===== src/rtl/ball_pkg.sv =====
// Shared types and constants for the multi-ball bouncer: FSM states, default
// widths and the reset-time layout of the balls.
package ball_pkg;

  typedef enum logic [1:0] {
    IDLE   = 2'd0,
    UPDATE = 2'd1,
    DONE   = 2'd2
  } state_t;

  localparam int DEF_POS_W = 9;
  localparam int DEF_VEL_W = 4;

  // Ball i starts at (INIT_H_BASE + INIT_H_STEP*i, INIT_V_BASE + INIT_V_STEP*i).
  localparam int INIT_H_BASE = 16;
  localparam int INIT_H_STEP = 32;
  localparam int INIT_V_BASE = 16;
  localparam int INIT_V_STEP = 24;
  localparam int INIT_VVEL   = 2;

endpackage


===== src/rtl/ball_axis_step.sv =====
// Combinational single-axis motion step: advances pos by vel and reflects off
// the 0 and max walls, clamping the position onto the wall it hit.
module ball_axis_step #(
  parameter int POS_W = 9,
  parameter int VEL_W = 4
) (
  input  logic [POS_W-1:0]        pos,
  input  logic signed [VEL_W-1:0] vel,
  input  logic [POS_W-1:0]        max,
  output logic [POS_W-1:0]        next_pos,
  output logic signed [VEL_W-1:0] next_vel,
  output logic                    hit
);

  // One extra bit of headroom so pos+vel can never wrap.
  logic signed [POS_W:0] vel_ext;
  logic signed [POS_W:0] sum;
  logic signed [POS_W:0] mag;
  logic signed [POS_W:0] pos_ext;
  logic signed [POS_W:0] max_ext;

  always_comb begin
    vel_ext  = (POS_W+1)'(vel);
    pos_ext  = $signed({1'b0, pos});
    max_ext  = $signed({1'b0, max});
    sum      = pos_ext + vel_ext;
    mag      = -vel_ext;
    next_pos = sum[POS_W-1:0];
    next_vel = vel;
    hit      = 1'b0;
    if (vel > 0 && sum >= max_ext) begin
      next_pos = max;
      next_vel = -vel;
      hit      = 1'b1;
    end else if (vel < 0 && pos_ext <= mag) begin
      next_pos = '0;
      next_vel = -vel;
      hit      = 1'b1;
    end
  end

endmodule


===== src/rtl/ball_multi_bouncer.sv =====
// Frame-rate animation of NUM_BALLS bouncing balls with a registered pixel colour
// output. Defining BALL_PAUSE_EN adds a pause input that freezes motion.
module ball_multi_bouncer
  import ball_pkg::*;
#(
  parameter int NUM_BALLS = 4,
  parameter int POS_W     = ball_pkg::DEF_POS_W,
  parameter int VEL_W     = ball_pkg::DEF_VEL_W,
  parameter int BALL_SIZE = 4,
  parameter int H_ACTIVE  = 256,
  parameter int V_ACTIVE  = 240
) (
  input  logic             clk,
  input  logic             reset,
`ifdef BALL_PAUSE_EN
  input  logic             pause,
`endif
  input  logic             frame_tick,
  input  logic             display_on,
  input  logic [POS_W-1:0] hpos,
  input  logic [POS_W-1:0] vpos,
  output logic [2:0]       rgb,
  output logic             wall_hit,
  output logic             update_busy
);

  localparam int IDX_W = (NUM_BALLS > 1) ? $clog2(NUM_BALLS) : 1;
  localparam logic [POS_W-1:0] H_MAX = POS_W'(H_ACTIVE - BALL_SIZE);
  localparam logic [POS_W-1:0] V_MAX = POS_W'(V_ACTIVE - BALL_SIZE);

  state_t                  state;
  logic [IDX_W-1:0]        idx;
  logic                    hit_acc;
  logic [POS_W-1:0]        ball_h    [NUM_BALLS];
  logic [POS_W-1:0]        ball_v    [NUM_BALLS];
  logic signed [VEL_W-1:0] ball_hvel [NUM_BALLS];
  logic signed [VEL_W-1:0] ball_vvel [NUM_BALLS];

  logic [POS_W-1:0]        h_next, v_next;
  logic signed [VEL_W-1:0] hvel_next, vvel_next;
  logic                    h_hit, v_hit;
  logic                    start;

`ifdef BALL_PAUSE_EN
  assign start = frame_tick & ~pause;
`else
  assign start = frame_tick;
`endif

  ball_axis_step #(.POS_W(POS_W), .VEL_W(VEL_W)) u_h_step (
    .pos      (ball_h[idx]),
    .vel      (ball_hvel[idx]),
    .max      (H_MAX),
    .next_pos (h_next),
    .next_vel (hvel_next),
    .hit      (h_hit)
  );

  ball_axis_step #(.POS_W(POS_W), .VEL_W(VEL_W)) u_v_step (
    .pos      (ball_v[idx]),
    .vel      (ball_vvel[idx]),
    .max      (V_MAX),
    .next_pos (v_next),
    .next_vel (vvel_next),
    .hit      (v_hit)
  );

  always_ff @(posedge clk or posedge reset) begin
    if (reset) begin
      state       <= IDLE;
      idx         <= '0;
      hit_acc     <= 1'b0;
      wall_hit    <= 1'b0;
      update_busy <= 1'b0;
      for (int i = 0; i < NUM_BALLS; i++) begin
        ball_h[i]    <= POS_W'(INIT_H_BASE + INIT_H_STEP * i);
        ball_v[i]    <= POS_W'(INIT_V_BASE + INIT_V_STEP * i);
        ball_hvel[i] <= (i % 2 == 0) ? VEL_W'(i + 1) : VEL_W'(-(i + 1));
        ball_vvel[i] <= (i % 2 == 0) ? VEL_W'(INIT_VVEL) : VEL_W'(-INIT_VVEL);
      end
    end else begin
      wall_hit <= 1'b0;
      case (state)
        IDLE: begin
          if (start) begin
            state       <= UPDATE;
            idx         <= '0;
            hit_acc     <= 1'b0;
            update_busy <= 1'b1;
          end
        end
        UPDATE: begin
          ball_h[idx]    <= h_next;
          ball_hvel[idx] <= hvel_next;
          ball_v[idx]    <= v_next;
          ball_vvel[idx] <= vvel_next;
          // A corner hit sets both flags but still yields a single pulse.
          hit_acc        <= hit_acc | h_hit | v_hit;
          if (idx == IDX_W'(NUM_BALLS - 1)) begin
            state <= DONE;
          end else begin
            idx <= idx + IDX_W'(1);
          end
        end
        DONE: begin
          wall_hit    <= hit_acc;
          update_busy <= 1'b0;
          state       <= IDLE;
        end
        default: begin
          state       <= IDLE;
          update_busy <= 1'b0;
        end
      endcase
    end
  end

  // Reverse scan so the lowest-index ball is the last, winning assignment.
  logic [2:0]       pix;
  logic [POS_W-1:0] dh, dv;

  always_comb begin
    pix = 3'd0;
    dh  = '0;
    dv  = '0;
    for (int i = NUM_BALLS - 1; i >= 0; i--) begin
      dh = hpos - ball_h[i];
      dv = vpos - ball_v[i];
      if (dh < POS_W'(BALL_SIZE) && dv < POS_W'(BALL_SIZE)) begin
        pix = 3'(i + 1);
      end
    end
  end

  always_ff @(posedge clk or posedge reset) begin
    if (reset) begin
      rgb <= 3'd0;
    end else begin
      rgb <= display_on ? pix : 3'd0;
    end
  end

endmodule


===== config.mk =====
export PLATFORM = ihp-sg13g2
export DESIGN_NAME = ball_multi_bouncer
export DESIGN_NICKNAME = d
export VERILOG_FILES = /design/src/rtl/ball_pkg.sv /design/src/rtl/ball_axis_step.sv /design/src/rtl/ball_multi_bouncer.sv
export SDC_FILE = /design/constraint.sdc
export NUM_CORES = 1
export LEC_CHECK = 0
export BUFFER_PORTS_ARGS = -buffer_cell sg13g2_buf_2
export CORE_MARGIN = 22
export CORE_UTILIZATION = 40
export DETAILED_ROUTE_END_ITERATION = 10
export GPL_ROUTABILITY_DRIVEN = 1
export SLEW_MARGIN = 15
export SYNTH_ARGS = -nofsm -noshare
export SYNTH_HDL_FRONTEND = slang
export SYNTH_SLANG_ARGS = --single-unit
export TNS_END_PERCENT = 50

===== constraint.sdc =====
create_clock -name clk -period 2.6 [get_ports clk]
set_input_delay 0.26 -clock clk [delete_from_list [all_inputs] [get_ports clk]]
set_output_delay 0.26 -clock clk [all_outputs]
set_load 0.01 [all_outputs]

==> impl_metrics.env <==
export IMPL_status="finished with violations"
export IMPL_violations="max-fanout violations"
export IMPL_hold_path_class="in -> reg"
export IMPL_cap_violations=0
export IMPL_slew_headroom_pct=75.52
export IMPL_syn_avg_cell_area_um2=14.98
export IMPL_vias=7560
export IMPL_die_h_um=241.6
export IMPL_min_period_over_period_pct=92.25
export IMPL_slowest_stage="mux4_1"
export IMPL_seq_area_frac_synth_pct=35.76
export IMPL_min_to="update_busy"
export IMPL_wl_metal4_um=800
export IMPL_drv_fanout=1
export IMPL_coreArea_um2=38780
export IMPL_syn_inst=1043
export IMPL_timing_hold_ws_ns=0.1024
export IMPL_metal2_length_um=16280
export IMPL_min_delay_start="frame_tick"
export IMPL_hold_violations=0
export IMPL_fill_cells=2328
export IMPL_start_util_pct=40.28
export IMPL_endpoint_kind="flop"
export IMPL_dr_pass1_iters=4
export IMPL_syn_cell_area_um2=15620
export IMPL_r2r_end="ball_v[9]"
export IMPL_final_area_um2=17320
export IMPL_grt_remaining_overflow=0
export IMPL_dp_worst_setup_slack_ns=0.1046
export IMPL_drt_iter0_markers=457
export IMPL_grt_max_degree=17
export IMPL_start_kind="flop"
export IMPL_path_cells="buf_8, mux4_1, buf_1, nand2_2, a221oi_1, buf_2, nor4_2, a22oi_1, xnor2_1, and2_2, a221oi_1, buf_2, nand2_1, o21ai_1"
export IMPL_reg2reg_depth=14
export IMPL_ys_types=39
export IMPL_vias_per_cell=6.591
export IMPL_ios=27
export IMPL_syn_to_final_growth_pct=10.88
export IMPL_clock_fmax_ghz=0.4169
export IMPL_placementRows=52
export IMPL_clock_path_buffers=3
export IMPL_wl_um=31780
export IMPL_min_path_cells=3
export IMPL_critPathKind="reg -> reg"
export IMPL_dieArea_um2=58380
export IMPL_setup_tns_final_ns=0
export IMPL_n_tap_cell=0
export IMPL_track_usage_pct=7.225
export IMPL_maxSlewViolCount=0
export IMPL_grt_pass1_vias=7527
export IMPL_grt_pass1_wl_um=49400
export IMPL_postRouteAntennaNets=0
export IMPL_clockRootBuffer="buf_8"
export IMPL_path_clk_slew_ns=0.02
export IMPL_seq_area_um2=5588
export IMPL_yosys_warnings=1
export IMPL_slowest_delay_ns=0.25
export IMPL_grt_antenna_before_repair=0
export IMPL_crit_required_ns=2.84
export IMPL_fin_nets=1157
export IMPL_hpwl_um=24140
export IMPL_drive_above_1_share_pct=9.067
export IMPL_arrival_ns=2.63
export IMPL_wl_per_cell_um=27.70
export IMPL_rsz0062_at_grt="no"
export IMPL_p_leak_nw=1443
export IMPL_crit_reg2reg_launch="idx[0]"
export IMPL_critPathMaxFanout=8
export IMPL_tightest_slew_ns=0.6139
export IMPL_cts_tree="done"
export IMPL_crit_family="simple AND/OR/NAND/NOR gates"
export IMPL_multi_input_area_um2=8664
export IMPL_portBuffers=26
export IMPL_powerDensity_nw_per_um2=677.8
export IMPL_place_area_um2=15650
export IMPL_r2r_slack_ns=0.20
export IMPL_wl_metal3_um=14690
export IMPL_diodes=0
export IMPL_die_x_um=241.6
export IMPL_clock_sinks=114
export IMPL_cts_buffers=49
export IMPL_synth_main_ff_cell="dfrbpq_1"
export IMPL_place_congestion=0.4736
export IMPL_setup_viol=0
export IMPL_clkLatencyLatePin_ns=0.38
export IMPL_h_tree_depth=5
export IMPL_drc=0
export IMPL_critPathBufInv=4
export IMPL_setup_ws_ns=0.2015
export IMPL_skew_ns=0.01884
export IMPL_min_period_ns=2.398
export IMPL_syn_nets=1065
export IMPL_ys_seq_elements=114
export IMPL_power_total_mw=11.74
export IMPL_ir_worst_vdd_uv=19570
-- worst reg2reg max path: stages, from the launching register on --
cell,delay [ns]
dfrbpq_2,0.22
buf_8,0.11
mux4_1,0.25
buf_1,0.12
nand2_2,0.08
a221oi_1,0.08
buf_2,0.12
nor4_2,0.24
a22oi_1,0.12
xnor2_1,0.14
and2_2,0.12
a221oi_1,0.22
buf_2,0.18
nand2_1,0.14
o21ai_1,0.11
-- worst max-delay path by stage --
stage                         to  depth (start not counted)   start
floorplan              ball_h[0]                          1   reset
global route        ball_hvel[9]                         12  idx[0]
detailed placement  ball_hvel[9]                         14  idx[0]
CTS                 ball_hvel[9]                         12  idx[0]
finish                 ball_v[9]                         14  idx[0]
global placement       ball_v[9]                         12  idx[1]
-- layout by cell type (no fill, tap or decap), drive strengths merged, types with 31 or more instances in the layout --
master / n
xnor2: 36
o21ai: 108
nor2: 68
mux4: 31
inv: 93
dfrbpq: 114
buf: 176
mux2: 45
a21oi: 68
nor3: 40
nand3: 42
nand2: 113
-- sequential cells by signal (all words and copies together) (netlist names), 2 cells and up --
name	count
ball_h	36
ball_v	36
ball_vvel	16
ball_hvel	16
idx	2
state	2
rgb	3
-- cells by family after synthesis --
group,Yosys count,share of synthesized area (%)
xor+xnor,59,5.483
buf+inv,166,8.805
mux,76,12.79
flops,114,35.76
compound gates,234,14.83
simple gates,394,22.34
-- what timing repair did --
action	CTS	global route
hold buffers	0	1
endpoints found under the hold margin	0	1
endpoints found under the setup margin	0	41
resized for setup	0	10
setup buffers	0	6
-- per-stage QoR --
| stage | utilization [%] | instances |
|---|---|---|
| 2_1_floorplan | - | 1043 |
| 3_3_place_gp | 40.36 | 1077 |
| 3_5_place_dp | 40.36 | 1077 |
| 4_1_cts | 44.43 | 1140 |
| 5_1_grt | 44.67 | 1147 |
| 6_report | 44.67 | 1147 |
-- routing by layer --
layer,share of wire [%],track usage (%)
Metal2,51,17.35
Metal3,46,12.10
Metal4,2.5,0
Metal5,0,0
-- where the power goes --
group | switching (mW) | internal (mW) | total (mW)
Sequential | 0.422 | 3.29 | 3.71
Combinational | 3.10 | 2.34 | 5.44
Clock | 0.753 | 1.84 | 2.59
-- layout make-up --
class	count	area share, %
Clock inverter	14	0.4400
Multi-Input combinational cell	763	50.02
Sequential cell	114	32.26
Inverter	79	2.556
Clock buffer	49	8.684
Timing Repair Buffer	128	6.034
-- Yosys cell counts (2+ instances only) --
library cell	number	area (µm²)
dfrbpq_1	114	5585
nand2_1	112	812.9
o21ai_1	108	979.8
inv_1	78	424.6
nor2_1	68	493.5
a21oi_1	66	598.8
buf_1	58	420.9
mux2_1	45	816.5
nand3_1	42	381.0
nor3_1	38	344.7
xnor2_1	36	522.5
mux4_1	31	1181
a22oi_1	30	325.5
nand2b_1	26	235.9
xor2_1	23	333.8
nor2b_1	20	181.4
and2_1	16	145.2
or3_1	15	190.5
a221oi_1	14	203.2
a21o_1	13	165.1
buf_2	12	108.9
nor4_1	12	130.6
nand3b_1	9	114.3
or4_1	9	130.6
and3_1	8	101.6
buf_4	7	101.6
buf_8	7	165.1
or2_1	6	54.43
nand4_1	5	54.43
buf_16	3	136.1
a21oi_2	2	29.03
and4_1	2	29.03
nor3_2	2	32.66
Power figures use the tool's default switching activity.
